==> src/rtl/accel_readback_pkg.sv <==
// Shared constants and FSM state type for the regfile readback engine.
package accel_readback_pkg;

    localparam int DEF_ADDR_W = 12;
    localparam int DEF_DATA_W = 32;
    localparam int STATE_W    = 18;
    localparam int FIFO_DEPTH = 2;
    localparam int OCC_W      = $clog2(FIFO_DEPTH + 1);

    typedef enum logic [1:0] {
        IDLE,
        READ,
        DRAIN,
        DONE
    } rb_state_t;

endpackage

==> src/rtl/rb_skid_fifo.sv <==
// Two-entry FIFO holding {addr, data, last} beats between the regfile read and the output stream.
module rb_skid_fifo
    import accel_readback_pkg::*;
#(
    parameter int WIDTH = DEF_ADDR_W + DEF_DATA_W + 1
) (
    input  logic             clk,
    input  logic             rst_n,
    input  logic             push,
    input  logic [WIDTH-1:0] push_data,
    input  logic             pop,
    output logic [WIDTH-1:0] head_data,
    output logic [OCC_W-1:0] occupancy
);

    logic [WIDTH-1:0] head;
    logic [WIDTH-1:0] tail;
    logic             pop_ok;
    logic             push_ok;

    assign pop_ok    = pop && (occupancy != '0);
    assign push_ok   = push && ((occupancy < OCC_W'(FIFO_DEPTH)) || pop_ok);
    assign head_data = head;

    always_ff @(posedge clk) begin
        if (!rst_n) begin
            occupancy <= '0;
            head      <= '0;
            tail      <= '0;
        end else begin
            case ({push_ok, pop_ok})
                2'b10: begin
                    if (occupancy == '0) begin
                        head <= push_data;
                    end else begin
                        tail <= push_data;
                    end
                    occupancy <= occupancy + OCC_W'(1);
                end
                2'b01: begin
                    head      <= tail;
                    occupancy <= occupancy - OCC_W'(1);
                end
                2'b11: begin
                    // Simultaneous push/pop: the new beat lands behind whatever remains.
                    if (occupancy == OCC_W'(1)) begin
                        head <= push_data;
                    end else begin
                        head <= tail;
                        tail <= push_data;
                    end
                end
                default: ;
            endcase
        end
    end

endmodule

==> src/rtl/regfile_readback.sv <==
// Streams a block of regfile words (InexRecur or state) out with address tags and a last marker.
// Optional running XOR of accepted words enabled by READBACK_CHECKSUM_EN.
module regfile_readback
    import accel_readback_pkg::*;
#(
    parameter int ADDR_W = DEF_ADDR_W,
    parameter int DATA_W = DEF_DATA_W
) (
    input  logic              clk,
    input  logic              rst_n,
    input  logic              start,
    input  logic              src_sel,
    input  logic [ADDR_W-1:0] base_addr,
    input  logic [ADDR_W:0]   count,
    output logic              busy,
    output logic              done,
    output logic              rd_en_InexRecur,
    output logic [ADDR_W-1:0] rd_addr_InexRecur,
    input  logic [DATA_W-1:0] rd_data_InexRecur,
    output logic              rd_en_state,
    output logic [ADDR_W-1:0] rd_addr_state,
    input  logic [STATE_W-1:0] rd_data_state,
    output logic              out_valid,
    input  logic              out_ready,
    output logic [DATA_W-1:0] out_data,
    output logic [ADDR_W-1:0] out_addr,
    output logic              out_last
`ifdef READBACK_CHECKSUM_EN
    ,
    output logic [DATA_W-1:0] checksum
`endif
);

    localparam int BEAT_W = ADDR_W + DATA_W + 1;
    localparam int CNT_W  = ADDR_W + 1;

    rb_state_t         state;
    logic              sel;
    logic [ADDR_W-1:0] next_addr;
    logic [ADDR_W-1:0] rd_addr_q;
    logic [CNT_W-1:0]  remaining;
    logic              rd_en_q;
    logic              rd_last_q;

    logic [DATA_W-1:0] rd_word;
    logic [BEAT_W-1:0] push_beat;
    logic [BEAT_W-1:0] head_beat;
    logic [BEAT_W-1:0] shown_beat;
    logic [OCC_W-1:0]  occupancy;
    logic [OCC_W:0]    fill;
    logic              accept;
    logic              issue;

    assign rd_word   = sel ? DATA_W'(rd_data_state) : rd_data_InexRecur;
    assign push_beat = {rd_addr_q, rd_word, rd_last_q};

    rb_skid_fifo #(
        .WIDTH(BEAT_W)
    ) u_fifo (
        .clk      (clk),
        .rst_n    (rst_n),
        .push     (rd_en_q),
        .push_data(push_beat),
        .pop      (accept),
        .head_data(head_beat),
        .occupancy(occupancy)
    );

    assign out_valid  = (occupancy != '0);
    assign accept     = out_valid && out_ready;
    assign shown_beat = out_valid ? head_beat : '0;
    assign out_addr   = shown_beat[BEAT_W-1 -: ADDR_W];
    assign out_data   = shown_beat[DATA_W:1];
    assign out_last   = shown_beat[0];

    assign rd_en_InexRecur   = rd_en_q && !sel;
    assign rd_en_state       = rd_en_q && sel;
    assign rd_addr_InexRecur = sel ? '0 : rd_addr_q;
    assign rd_addr_state     = sel ? rd_addr_q : '0;

    // Occupancy after this edge counts the strobe now up; a new read is allowed only if that leaves room.
    always_comb begin
        fill  = {1'b0, occupancy} + (OCC_W+1)'(rd_en_q) - (OCC_W+1)'(accept);
        issue = (state == READ) && (remaining != '0) && (fill < (OCC_W+1)'(FIFO_DEPTH));
    end

    always_ff @(posedge clk) begin
        if (!rst_n) begin
            state     <= IDLE;
            busy      <= 1'b0;
            done      <= 1'b0;
            sel       <= 1'b0;
            next_addr <= '0;
            rd_addr_q <= '0;
            remaining <= '0;
            rd_en_q   <= 1'b0;
            rd_last_q <= 1'b0;
        end else begin
            done    <= 1'b0;
            rd_en_q <= 1'b0;
            case (state)
                IDLE: begin
                    if (start) begin
                        sel  <= src_sel;
                        busy <= 1'b1;
                        if (count == '0) begin
                            state <= DONE;
                            done  <= 1'b1;
                        end else begin
                            // First read goes out on the start edge itself to meet the 2-cycle latency.
                            state     <= READ;
                            rd_en_q   <= 1'b1;
                            rd_addr_q <= base_addr;
                            next_addr <= base_addr + ADDR_W'(1);
                            remaining <= count - CNT_W'(1);
                            rd_last_q <= (count == CNT_W'(1));
                        end
                    end
                end
                READ: begin
                    if (remaining == '0) begin
                        state <= DRAIN;
                    end else if (issue) begin
                        rd_en_q   <= 1'b1;
                        rd_addr_q <= next_addr;
                        next_addr <= next_addr + ADDR_W'(1);
                        remaining <= remaining - CNT_W'(1);
                        rd_last_q <= (remaining == CNT_W'(1));
                    end
                end
                DRAIN: begin
                    if (accept && out_last) begin
                        state <= DONE;
                        done  <= 1'b1;
                    end
                end
                DONE: begin
                    state <= IDLE;
                    busy  <= 1'b0;
                end
                default: state <= IDLE;
            endcase
        end
    end

`ifdef READBACK_CHECKSUM_EN
    always_ff @(posedge clk) begin
        if (!rst_n) begin
            checksum <= '0;
        end else if (state == IDLE && start) begin
            checksum <= '0;
        end else if (accept) begin
            checksum <= checksum ^ out_data;
        end
    end
`endif

endmodule

==> config.mk <==
export PLATFORM = asap7
export DESIGN_NAME = regfile_readback
export DESIGN_NICKNAME = d
export VERILOG_FILES = /design/src/rtl/accel_readback_pkg.sv /design/src/rtl/rb_skid_fifo.sv /design/src/rtl/regfile_readback.sv
export SDC_FILE = /design/constraint.sdc
export NUM_CORES = 1
export LEC_CHECK = 0
export BUFFER_PORTS_ARGS = -buffer_cell BUFx2_ASAP7_75t_R
export CORE_MARGIN = 2.5
export CORE_UTILIZATION = 58
export CORNER = WC
export CTS_CLUSTER_SIZE = 30
export DETAILED_ROUTE_END_ITERATION = 7
export PLACE_DENSITY = 0.83
export SYNTH_ARGS = -nofsm -noshare
export SYNTH_HDL_FRONTEND = slang
export SYNTH_HIERARCHICAL = 1
export SYNTH_MINIMUM_KEEP_SIZE = 0
export SYNTH_SLANG_ARGS = --single-unit
==> constraint.sdc <==
# times in ps, capacitances in fF
create_clock -name clk -period 610 [get_ports clk]
set_input_delay 61 -clock clk [delete_from_list [all_inputs] [get_ports clk]]
set_output_delay 61 -clock clk [all_outputs]
set_load 1 [all_outputs]
Word level (Yosys, flattened, before mapping)
Index checks and enable logic that the tools add are counted.
W data, S select, Z words.

word-level totals
  register bits = 136
  bits in latches = 0
  bits in writable memories = 0
  memory bits (read-only) = 0
  input bits = 80
  memories = 0

cells by class
  add/sub/neg operators = 8
  $mul = 0
  div/mod/pow operators = 0
  $lt $le $gt $ge = 2
  equality and inequality tests = 18
  shifts and indexed selects = 0
  muxes and demuxes = 47
  bitwise operators = 0
  reductions and logical operators = 27

operator list
  operator                 number
  $mux W45                 5
  $pmux W45 S3             1
  $mux W12                 10
  $pmux W45 S2             1
  $mux W13                 4
  $pmux W12 S2             2
  $mux W32                 1
  $eq A13 B1 Y1 const B    2
  $logic_not A13 Y1        2
  $pmux W13 S2             1
  $sub A13 B1 Y13 const B  2
  $add A12 B1 Y12 const B  2
  $ne A2 B2 Y1 const B     7
  $reduce_bool A13 Y1      1
  $mux W1                  12
  $reduce_bool A2 Y1       5
  $eq A2 B2 Y1 const B     4
  $logic_and A1 B1 Y1      8
  $mux W2                  4
  $pmux W1 S2              4
  $pmux W2 S4              1
  $eq A2 B1 Y1 const B     3
  $reduce_and A2 Y1        3
  $reduce_and A3 Y1        2
  13 further kinds         15

Logic depth before layout (Yosys ltp)
Gate-level depths: netlist of the first run.

  depth after elaboration = 8
  depth in mapped cells = 10
  depth with buffers taken out = 7

Modules after synthesis
The synthesis of the first run kept the hierarchy.

by module, submodules not included
  module            instances  cells an instance  area an instance (um^2)  sequential area each (um^2)
  rb_skid_fifo      1          469                66.558                   26.827
  regfile_readback  1          504                55.812                   12.830

Worst setup path before layout of the first run
No wires, ideal clock.

  path type = reg-to-reg
  from = register u_fifo.occupancy[0]
  to = register u_fifo.tail[33]
  library setup time = 26.9 ps
  arrival time = 466.0 ps
  required time = 583.1 ps
  setup slack = 117.1 ps
  cell stages (with the launch flop) = 11
  buffers on the path = 3
  period minus slack after synthesis = 492.9 ps
  path through = DFFHQNx1 -> INVx1 -> OR2x2 -> BUFx2 -> AND2x2 -> NOR2x1 -> AND2x4 -> NOR2x2 -> BUFx6f -> OA211x2 -> BUFx6f

between the ends
  word-level cells in the longest chain between the ends = 8

RTL lines
  what                                                                 line                    text
  start, declared                                                      rb_skid_fifo.sv:13      output logic [OCC_W-1:0] occupancy
  start signal, assigned                                               rb_skid_fifo.sv:38      occupancy <= occupancy + OCC_W'(1);
  start signal, assigned                                               rb_skid_fifo.sv:42      occupancy <= occupancy - OCC_W'(1);
  $reduce_bool A2 Y1 (*)                                               regfile_readback.sv:69  assign out_valid = (occupancy != '0);
  $logic_and A1 B1 Y1 (*)                                              regfile_readback.sv:70  assign accept = out_valid && out_ready;
  net accept                                                           regfile_readback.sv:51  logic accept;
  $logic_and A1 B1 Y1 (*)                                              rb_skid_fifo.sv:21      assign pop_ok = pop && (occupancy != '0);
  $logic_or A1 B1 Y1                                                   rb_skid_fifo.sv:22      assign push_ok = push && ((occupancy < OCC_W'(FIFO_DEPTH)) || pop_ok);
  $logic_and A1 B1 Y1                                                  rb_skid_fifo.sv:22
  $eq A2 B2 Y1                                                         rb_skid_fifo.sv:31      case ({push_ok, pop_ok})
  $ne A2 B2 Y1 (no line) / $reduce_bool A2 Y1 (equally long branches)  n/a
  $reduce_and A3 Y1 (no line)                                          n/a
  end signal, assigned                                                 rb_skid_fifo.sv:36      tail <= push_data;
  end signal, assigned                                                 rb_skid_fifo.sv:50      tail <= push_data;
  end, declared                                                        rb_skid_fifo.sv:17      logic [WIDTH-1:0] tail;

Mark *: on every way through the listed nets, which the timed path passes. The rest lies on a longest branch.
A chain may end at the register's enable or synchronous reset.

Worst setup path after layout of the first run
  from = register u_fifo.occupancy[0]
  to = output out_addr[10]

between the ends
  word-level cells in the longest chain between the ends = 2

RTL lines
  what                line                    text
  $reduce_bool A2 Y1  regfile_readback.sv:69
  $mux W45            regfile_readback.sv:71  assign shown_beat = out_valid ? head_beat : '0;
  end, declared       regfile_readback.sv:26  output logic [ADDR_W-1:0] out_addr,

Every way passes these cells.

==> run summary, run 1 <==
The logic depth of the worst register-to-register path is 6. In the routed design, unresolved DRC markers number 0. The prevailing post-synth register cell is DFFHQNx1_ASAP7_75t_R. After layout, the design draws a total of 0.709 mW. The worst setup path is launched from a flip-flop.

The synthesized net count came out at 1053. The width of the chip is 19.5 um. The aggregate global routing overflow is 0. After the flow finishes, the layout carries non-filler instances totaling 1145.

The reported max-cap violation count is 0. The portion of the post-synthesis area used by sequential elements is 0.324. Once the clock tree was built, the setup fixing pass inserted 0 buffers.

The number of nets in the layout is 1106. The routed design uses 277 um of M4 wire. In this run the most critical hold path is launched from rd_data_InexRecur[18].

The number of slew-limit violations in the final report was 0. The first global-routing pass estimated 4040 um of wire. The depth of the CTS H-tree is 4.

The required arrival time at the worst endpoint came out at 549 ps. In this run the register-to-register setup slack is 72 ps. In this design, the stage delay of the slowest critical-path cell is 100 ps. STA classifies the critical path endpoint as an output pin.

The number of global-route vias before repair is 7689. The fraction of registers with async set or reset after synthesis came out at 0. The total die area is 381 um2. The number of violations reported at the end of detailed-routing iteration 0 is 222.

The reg-to-reg startpoint is remaining[0]. In the synthesized netlist, the number of instances is 973. The number of hold violations in the final report is 0. The routability-driven placement congestion ratio came out at 0.539. The ratio of cells with drive above 1 in the final layout came out at 0.423.

The path with the worst hold slack has its endpoint at u_fifo/head_data[19]. The shortest clock period the worst path allows after layout came out at 567 ps. The Yosys warning count came out at 33. The max-slew headroom at the worst pin is 0.213.

The count of cell types in the netlist is 41. For this design, the slowest cell found on the critical path is DFFHQNx1_ASAP7_75t_R. The CTS buffer count is 17. The worst hold path belongs to the class in2reg. The instance area after placement came out at 124 um2. In the finished design, the share of the clock period the worst path needs comes to 0.929.

The worst setup path is of the reg2out kind. The total half-perimeter wirelength after legalization and detailed placement came out at 1850 um. Setup repair after global routing left no endpoint under its margin. The register bit count reported by yosys came out at 136. In the global route stage, overall resource usage came out at 0.0796.

The wire length the detailed router placed on M2 is 998 um. In this run the static leakage power is 1650 nW. The wire length per cell came out at 2.28 um. The clock sink total is 136.

The endpoint of the worst-slack reg-to-reg timing path is rd_addr_q[1]. The number of rows created at floorplan came out at 53. Setup violations remaining at the end of the flow were counted as 0.

Adding up every negative setup slack in the final design gives 0 ps. The setup clock skew after layout is 8.90 ps. The post-CTS clock slew at the launch and capture registers of the worst setup and hold paths came out at 23 ps.

The biggest fanout along the worst timing path came out at 46. The areal power density over the cells came out at 5490 nW/um2. In this run the count of I/O pins placed on the die edge is 154. For the pin with the worst max-slew slack, the measured transition is 252 ps. The number of antenna diodes in the final layout is 0.

The count of cells along the worst hold path is 4. The initial core utilization is 0.591. The clock passes through at most 2 buffers.

The number of input and output port buffers inserted is 153. The synthesis-to-layout area growth came out at 5.48%. Data on the critical path arrives at its endpoint at 506 ps. TritonCTS built the clock tree. The cell count after placement is 1112.

For this run, the top clock speed supported by timing is 1760 MHz. The finished cells cover 129 um2. VDD sags by at most 2.14 mV. The worst-skew pair later-pin latency came out at 123 ps. The area of the core region came out at 207 um2.

The cell area that synthesis handed to floorplanning was 122 um2. Walking the worst path, the cells encountered are INVx1, OR2x2, BUFx3, AND2x2, BUFx2. Clock tree synthesis selected as its root buffer the cell BUFx4_ASAP7_75t_R. The number of detailed-route iterations in the first pass is 4.

The startpoint of the most critical setup path is u_fifo/occupancy[0]. The wire length on M3 came out at 1240 um. For this block, the via count after detailed routing is 8458. The final wirelength came out at 2610 um. The die height is 19.5 um.

The mean instance size in the synthesized netlist is 0.126 um2. Entering global routing, the biggest net connects 75 pins. The routed via count divided by cell count is 7.39. The flow ran to the end, and the final reports show no timing, DRC or antenna violations.

The antenna violation net count after detailed routing came out at 0.
layout by cell type, fill, tap and decap left out, types with 2 or more instances in the layout:
cell	synthesis	routed
AOI22x1_ASAP7_75t_R	3	3
INVx3_ASAP7_75t_R	1	6
AOI221x1_ASAP7_75t_R	45	45
NOR2x1_ASAP7_75t_R	30	30
AOI21x1_ASAP7_75t_R	14	14
AO21x1_ASAP7_75t_R	44	44
OR2x2_ASAP7_75t_R	7	7
BUFx6f_ASAP7_75t_R	52	2
AND4x1_ASAP7_75t_R	6	6
AO22x1_ASAP7_75t_R	4	4
AND5x1_ASAP7_75t_R	3	3
XNOR2x2_ASAP7_75t_R	8	8
NAND2x1_ASAP7_75t_R	31	31
OA21x2_ASAP7_75t_R	28	28
BUFx4f_ASAP7_75t_R	1	2
OA211x2_ASAP7_75t_R	71	71
AO32x1_ASAP7_75t_R	3	3
BUFx5_ASAP7_75t_R	0	3
BUFx2_ASAP7_75t_R	67	161
AND3x1_ASAP7_75t_R	19	19
NOR2x2_ASAP7_75t_R	2	2
INVx6_ASAP7_75t_R	0	2
DFFHQNx1_ASAP7_75t_R	136	135
AOI211x1_ASAP7_75t_R	3	3
OR4x1_ASAP7_75t_R	7	7
INVx1_ASAP7_75t_R	125	125
OR5x1_ASAP7_75t_R	3	3
OAI21x1_ASAP7_75t_R	59	59
AND2x4_ASAP7_75t_R	2	2
XOR2x2_ASAP7_75t_R	6	6
BUFx10_ASAP7_75t_R	0	17
BUFx3_ASAP7_75t_R	14	6
INVx5_ASAP7_75t_R	0	2
NAND3x1_ASAP7_75t_R	2	2
AND2x2_ASAP7_75t_R	107	107
OR3x1_ASAP7_75t_R	61	61
per-layer routing:
layer | up-vias | GRT usage | share of wire
M1 | 3362 | - | -
M2 | 4465 | 0.179 | 0.38
M3 | 539 | 0.156 | 0.48
M4 | 92 | 0.0332 | 0.11
M5 | 0 | 0.0191 | 0.035
M6 | 0 | 0 | 0
M7 | - | 0 | 0
layout make-up:
cell class              instances  area, um2
fillers                      1099       78.0
multi-input cells             574       63.1
flip-flops and latches        136       39.7
repair buffers                169       12.7
inverters                     128       5.69
clock buffers                  23       4.02
well taps                     106       3.09
clock inverters                 9      0.802
where the power goes:
| group | switching (mW) | internal (mW) | leakage, nW |
|---|---|---|---|
| registers | 0.0263 | 0.264 | 364 |
| clock network | 0.0845 | 0.110 | 93.5 |
| logic | 0.116 | 0.106 | 1190 |
worst max-delay path: cells and delay by family, from the launching register on:
kind	cells	cell delay (ps)
DFF	1	100
and+or+nand+nor	2	105
buffers and inverters	3	153
worst max path at each step:
stage                            to  depth (start not counted)
floorplan           u_fifo/tail[33]                         10
global placement               done                          7
detailed placement     rd_addr_q[1]                          6
CTS                        out_last                          5
global route           out_addr[10]                          5
finish                 out_addr[10]                          5
through the flow:
step	util	hold WS (ps)	worst slack (ps)
after floorplan	-	80.3	117
after detailed placement	0.600	82.8	80.5
after global routing	0.623	1.30	17.1
after CTS	0.623	2.98	0.340
after global placement	0.600	81.6	90.3
final	0.623	5.79	43.3
state kept, by name (all words and copies together) (netlist names), 2 cells and up:
name,flops
next_addr,12
u_fifo/tail,45
remaining,13
state,2
rd_addr_q,12
u_fifo/occupancy,2
u_fifo/head_data,45
synthesized netlist by cell type, drive strengths merged (4+ instances only):
cell	n	area, um2
BUF	135	13.9
OAI21	59	6.88
AOI21	14	1.63
AO22	4	0.525
OR4	7	0.714
AND2	109	9.65
AND4	6	0.612
OR2	7	0.612
NOR2	32	2.92
DFFHQN	136	39.7
OA211	71	8.28
NAND2	31	2.71
XNOR2	8	1.28
AND3	20	1.87
OR3	61	5.34
AO21	44	3.85
AOI221	45	9.19
INV	128	5.69
OA21	28	2.86
XOR2	6	0.962
repair_timing:
item | 4_1_cts | 5_1_grt
endpoints found under the hold margin | 1 | 0
hold buffers | 1 | 0
endpoints found under the setup margin | 0 | 46
resized for setup | 0 | 1
cells by family after synthesis:
logic type | Yosys count | synth area share
AND/OR/NAND/NOR | 281 | 0.208
AO/OA/AOI/OAI | 279 | 0.290
buffers and inverters | 263 | 0.160
flip-flops | 136 | 0.324
XOR/XNOR | 14 | 0.0183
Power figures use the tool's default switching activity.
==> run 2, diff against run 1 <==
--- a/config.mk
+++ b/config.mk
@@ -13,3 +13,3 @@
 export DETAILED_ROUTE_END_ITERATION = 7
-export PLACE_DENSITY = 0.83
+export PLACE_DENSITY = 0.8
 export SYNTH_ARGS = -nofsm -noshare
==> constraint.sdc (replaced) <==
# times in ps, capacitances in fF
create_clock -name clk -period 600 [get_ports clk]
set_input_delay 30 -clock clk [delete_from_list [all_inputs] [get_ports clk]]
set_output_delay 30 -clock clk [all_outputs]
set_load 1 [all_outputs]
==> run 2 against run 1 <==
  * The flow now finishes with violations (hold timing)
  * Via count increased by 3.1%
  * Clock skew decreased by 0.30 ps
  * Die area unchanged
  * Power increased by 5.0%
  * Cell area increased by 4.2%
  * Clock-buffer cell count decreased by 2
  * Critical path depth increased by 2
  * Largest power group unchanged
==> run summary, run 2 (synthesized netlist as in run 1, its figures left out) <==
The flow ran to the end, but the final reports show violations. The checks that failed: hold timing. The total inserted antenna cells came out at 0.

The total area inside the core boundary comes to 207 um2. Post-CTS timing repair inserted 0 buffers for setup. For this block, the initial DRC count from the detailed router was 181. The summed negative setup slack over all endpoints is 0 ps. The cell at the root of the clock tree is BUFx4_ASAP7_75t_R. The number of hold violations in the final report came to 3. The peak supply drop is 2.54 mV. The sort of element at the start of the critical path is a flip-flop. In this run the vertical extent of the chip is 19.5 um.

The post-CTS clock slew at the launch and capture registers of the worst setup and hold paths is 23 ps. The total routing usage reported by global routing came out at 0.0803. The floorplan step set the die width to 19.5 um. The multi-input combinational cells in the finished layout cover a total of 63.1 um2. At the later pin of the worst-skew pair, clock insertion delay measures 125 ps. The areal power density over the cells came out at 5540 nW/um2. For the worst setup path, the data required time is 698 ps.

The number of global-route vias before repair is 7937. The wire length per cell came out at 2.18 um. The final core area utilization came out at 0.649. The CTS buffer count is 17. The worst setup path is captured at a flip-flop.

The die covers 381 um2. For the worst setup path, the data arrival time is 650 ps. The setup-violating endpoint count in the final report is 0. Setup repair after global routing left no endpoint under its margin.

The post-route clock period utilization came out at 0.920. Summed over all cells, the static leakage comes to 1720 nW. In this run the worst path has a maximum fanout of 45. The total via count after detailed routing came out at 8719. The routed via count divided by cell count came out at 7.22.

TritonCTS built the clock tree. The aggregate global routing overflow came out at 0. The routed length on M4 is 269 um.

The maximum single-stage delay on the critical path is 124 ps. After detailed routing, the wire length on M2 is 1010 um. The min-delay analysis places its worst path in the category in2reg.

The first global-routing pass estimated 4070 um of wire. The depth of the CTS H-tree is 4. The fmax came out at 1810 MHz.

In the final layout, the share of cells above drive strength 1 is 0.456. For this design, the slowest cell found on the critical path is NOR2x2_ASAP7_75t_R. The shortest clock period the worst path allows after layout came out at 552 ps. In the final design database the tool counted 1168 nets. The library cells used most frequently in the layout, excluding fill and tap cells, are BUFx2_ASAP7_75t_R, DFFHQNx1_ASAP7_75t_R, INVx1_ASAP7_75t_R. The area taken by flip-flops and latches came out at 39.7 um2.

The routability-driven placement congestion ratio came out at 0.537. The number of buffers between clock root and the deepest sink is 2. Once detail routing completed, the nets flagged for antenna violations numbered 0. The filler cell count came out at 1071.

Measured against its own limit, the worst slew margin works out to 0.0511. The pre-antenna-repair detailed-routing pass consisted of 4 iterations. Signal routing reaches up to M5. The internal reg-to-reg setup slack is 48 ps.

The initialized floorplan defines 53 standard-cell rows. The library cell used most frequently in the layout, excluding fill and tap cells, is BUFx2_ASAP7_75t_R. The number of ports placed on the die boundary came out at 154.

The transition time at the pin with the least slew margin is 304 ps. The reported max-cap violation count is 0. The number of slew-limit violations in the final report was 0. Relative to the synthesized area, the layout overhead comes to 9.87%. The maximum number of pins on one net before global-route repair came out at 80. After legalization and detailed placement, the total HPWL measured 1840 um. The wire length on M3 came out at 1250 um. Across the routed clock network, the largest skew measured is 8.59 ps. The initial core utilization is 0.591. The routed design has 2630 um of wire. The critical path in this run is classified as reg2reg. The number of input and output port buffers inserted came out at 153. The worst slack on hold paths is -11.3 ps.

The count of unresolved DRC violations after routing is 0. The clock sink total came out at 136. The signal on the critical path passes through INVx1, OR2x2, AND2x2, NOR2x1, AND2x4, NOR2x2, OA211x2.
[run 2: changes by cell type in the layout (fill, tap and decap cells not counted), sizes merged]
| cell | before | now |
|---|---|---|
| CKINVDC | 0 | 2 |
| BUF | 192 | 252 |
[run 2: repair_timing]
item | 4_1_cts | 5_1_grt
endpoints found under the setup margin | 0 | 21
resized for setup | 0 | 1
hold buffers | 53 | 9
endpoints found under the hold margin | 76 | 9
[run 2: per-layer routing]
layer	vias to the layer above	GRT usage
M1	3486	-
M2	4644	0.179
M3	492	0.159
M4	97	0.0323
M5	0	0.0192
M6	0	0
M7	-	0
[run 2: through the flow]
| step | hold WS [ps] | std cells | area (um2) | total power, mW | setup slack (ps) |
|---|---|---|---|---|---|
| after floorplan | 69.8 | 973 | 122 | 0.510 | 107 |
| after global placement | 81.4 | 1113 | 124 | 0.527 | 64.0 |
| after detailed placement | 83.1 | 1113 | 124 | 0.529 | 55.9 |
| after CTS | 0.121 | 1198 | 134 | 0.746 | 22.4 |
| after global routing | 0.878 | 1207 | 134 | 0.767 | 27.0 |
| final | -11.3 | 1207 | 134 | 0.745 | 48.1 |
[run 2: final timing paths]
| kind | start | to | depth (start not counted) |
|---|---|---|---|
| max | u_fifo/occupancy[0] | u_fifo/tail[13] | 7 |
| min | rst_n | remaining[9] | 2 |
| max reg2reg | u_fifo/occupancy[0] | u_fifo/tail[13] | 7 |
| min reg2reg | u_fifo/tail[33] | u_fifo/head_data[33] | 1 |
[run 2: report_power, final]
| part | total (mW) | switching, mW | internal [mW] |
|---|---|---|---|
| sequential | 0.294 | 0.0253 | 0.268 |
| clock | 0.216 | 0.0913 | 0.125 |
| combinational | 0.235 | 0.121 | 0.113 |
| total | 0.745 | 0.237 | 0.506 |
[run 2: critical path: cells and delay by family, from the launching register on]
kind / cells / cell delay, ps
flip-flops: 1 / 101
AO/OA/AOI/OAI: 1 / 79
buffers and inverters: 1 / 44
AND/OR/NAND/NOR: 5 / 295
[run 2: final cells by class]
class | count | area share
inverters | 128 | 0.0423
clock buffers | 21 | 0.0319
flip-flops and latches | 136 | 0.295
well taps | 106 | 0.0230
repair buffers | 231 | 0.128
clock inverters | 11 | 0.0105
multi-input cells | 574 | 0.469
==> run 3, diff against run 2 <==
- CELL_PAD_IN_SITES_DETAIL_PLACEMENT: unset -> 2
- CELL_PAD_IN_SITES_GLOBAL_PLACEMENT: unset -> 2
- CORE_UTILIZATION: 58 -> 37
- PLACE_DENSITY: 0.8 -> 0.79
==> run 3 against run 2 <==
  * The flow now finishes without violations
  * First-iteration DRC count up 4.4%
  * Sequential cell count unchanged
  * Sequential power about the same
==> run summary, run 3 (synthesized netlist as in run 1, its figures left out) <==
The cell at the root of the clock tree is BUFx4_ASAP7_75t_R. The power share of the clock group is 0.312. The run finished with clean final reports. The worst register-to-register path begins at remaining[0]. The initial core utilization came out at 0.378. Once detailed placement completed, the half-perimeter wirelength came to 2220 um.

The number of ports placed on the die boundary came out at 154. In the layout the commonest cells are BUFx2_ASAP7_75t_R, DFFHQNx1_ASAP7_75t_R, INVx1_ASAP7_75t_R. The logic depth of the worst register-to-register path is 6. The number of slew-limit violations in the final report came out at 0. The setup clock skew after layout came out at 9.79 ps. In the global route stage, M4 resource usage came out at 0.0252. Relative to the synthesized area, the layout overhead comes to 12.2%.

The aggregate global routing overflow came out at 0. The number of detailed-route iterations in the first pass is 4. The instance area after placement came out at 125 um2. STA puts the critical path data required time at 570 ps.

The M3 layer usage reported by global route came out at 0.148. The depth of the CTS H-tree is 4. The total routing usage reported by global routing is 0.0710. Max-cap violations in this run came to 0.

The type of the setup path with the least slack is reg2out. The proportion of power drawn by flip-flops and latches came out at 0.379. The setup-violating endpoint count in the final report came out at 0. The total inserted antenna cells is 0. The sort of element at the start of the critical path is a flip-flop.

The combinational share of power came out at 0.309. The count of cells along the worst hold path is 6. The final layout contains 1179 nets. The switching share of total power is 0.322.

The worst-skew pair later-pin latency came out at 125 ps. The wire length of the first global-routing pass came out at 4880 um. Headroom to the max-slew limit came out at 0.232. The CTS buffer count came out at 17.

The power dissipated by switching net loads is 0.250 mW. The peak supply drop came out at 2.02 mV. For this run, global-route usage on M2 was measured as 0.155. The shortest clock period the worst path allows after layout is 543 ps. The number of rows created at floorplan is 66. The total via count after detailed routing came out at 8871. The summed negative setup slack over all endpoints came out at 0 ps. Setup repair after global routing left no endpoint under its margin. The TritonCTS clock tree is built.

The reported leakage power came out at 1750 nW. The areal power density over the cells is 5660 nW/um2. In the final layout, the share of cells above drive strength 1 is 0.461. The final wirelength came out at 3220 um. The routability-driven placement congestion ratio came out at 0.526. The width of the chip is 23.2 um. For the pin with the worst max-slew slack, the measured transition is 246 ps.

The path class of the tightest hold or removal check is in2reg. The count of buffers added on input and output ports is 153. The antenna violation net count after detailed routing is 0. STA classifies the critical path endpoint as an output pin. Clock-pin slew was measured on the worst setup and hold paths at 28 ps. The library cell used most frequently in the layout, excluding fill and tap cells, is BUFx2_ASAP7_75t_R.

The biggest fanout along the worst timing path is 46. The number of global-route vias before repair came out at 8794. The count of cells resized by post-cts repair came out at 0.

The startpoint identified for the worst hold timing path is base_addr[0]. Setup slack on the worst reg-to-reg path comes out at 60 ps. The post-route cell area came out at 137 um2. After detailed routing, the average wire length per cell comes to 2.59 um. The maximum number of pins on one net before global-route repair is 69. M2 is the most crowded layer. The die covers 538 um2. The area of the core region is 323 um2. The endpoint of the worst-slack reg-to-reg timing path is rd_addr_q[10]. The fmax came out at 1840 MHz. The post-route total power is 0.777 mW.

The die height came out at 23.2 um. The arrival time reported for the critical path endpoint came out at 513 ps. The number of violations reported at the end of detailed-routing iteration 0 came out at 189.

The routed via count divided by cell count is 7.14. For this design, the CTS-stage hold fixing added 64 buffers. The tree built by TritonCTS fans out to 136 sinks. The number of buffers added for setup after CTS came out at 0. The number of hold violations in the final report is 0. The count of unresolved DRC violations after routing came out at 0.

The internal power summed over all cells came out at 0.525 mW. The post-route clock period utilization is 0.905. The number of buffers between clock root and the deepest sink came out at 2. For hold timing, the worst endpoint is next_addr[0].
[run 3: cell count changes in the layout (fill, tap and decap cells not counted), sizes merged]
cell / delta
BUF: +11
INV: -4
CKINVDC: +3
[run 3: worst max-delay path by stage]
stage	depth (start not counted)	to	slack, ps	startpoint
floorplan	10	u_fifo/tail[33]	107	u_fifo/occupancy[0]
global placement	6	rd_addr_q[10]	74	remaining[0]
detailed placement	6	rd_addr_q[10]	63	remaining[0]
CTS	5	out_last	50	u_fifo/occupancy[0]
global route	5	out_data[28]	22	u_fifo/occupancy[0]
finish	5	out_last	57	u_fifo/occupancy[0]
[run 3: layer usage]
layer	wire, um	up-vias
M6	0	0
M2	1320	4924
M4	211	106
M7	0	-
M3	1590	334
M1	-	3507
M5	100	0
[run 3: power groups by stage]
stage | registers, mW | logic [mW] | clock network (mW)
finish | 0.295 | 0.240 | 0.243
global route | 0.297 | 0.255 | 0.253
CTS | 0.295 | 0.242 | 0.245
detailed placement | 0.302 | 0.235 | 0
global placement | 0.302 | 0.232 | 0
floorplan | 0.297 | 0.213 | 0
[run 3: area by class of cell]
class	count	area, um2
Clock buffer	21	4.80
Clock inverter	10	2.16
Fill cell	2112	186
Inverter	128	5.69
Multi-Input combinational cell	574	63.1
Sequential cell	136	39.7
Tap cell	132	3.85
Timing Repair Buffer	242	18.0
[run 3: through the flow]
stage | setup WS, ps | std cells | util | hold WS, ps
2_1_floorplan | 107 | 973 | - | 69.8
3_3_place_gp | 74.0 | 1141 | 0.387 | 81.6
3_5_place_dp | 62.9 | 1141 | 0.387 | 83.4
4_1_cts | 49.9 | 1236 | 0.423 | 0.0889
5_1_grt | 22.3 | 1243 | 0.425 | 0.664
6_report | 57.1 | 1243 | 0.425 | 4.41
[run 3: worst max-delay path, cell delays in order (launching register included)]
cell and delay [ps]:
DFFHQNx1_ASAP7_75t_R 104, INVx1_ASAP7_75t_R 46, OR2x2_ASAP7_75t_R 43, BUFx3_ASAP7_75t_R 93, AND2x2_ASAP7_75t_R 67, BUFx2_ASAP7_75t_R 34
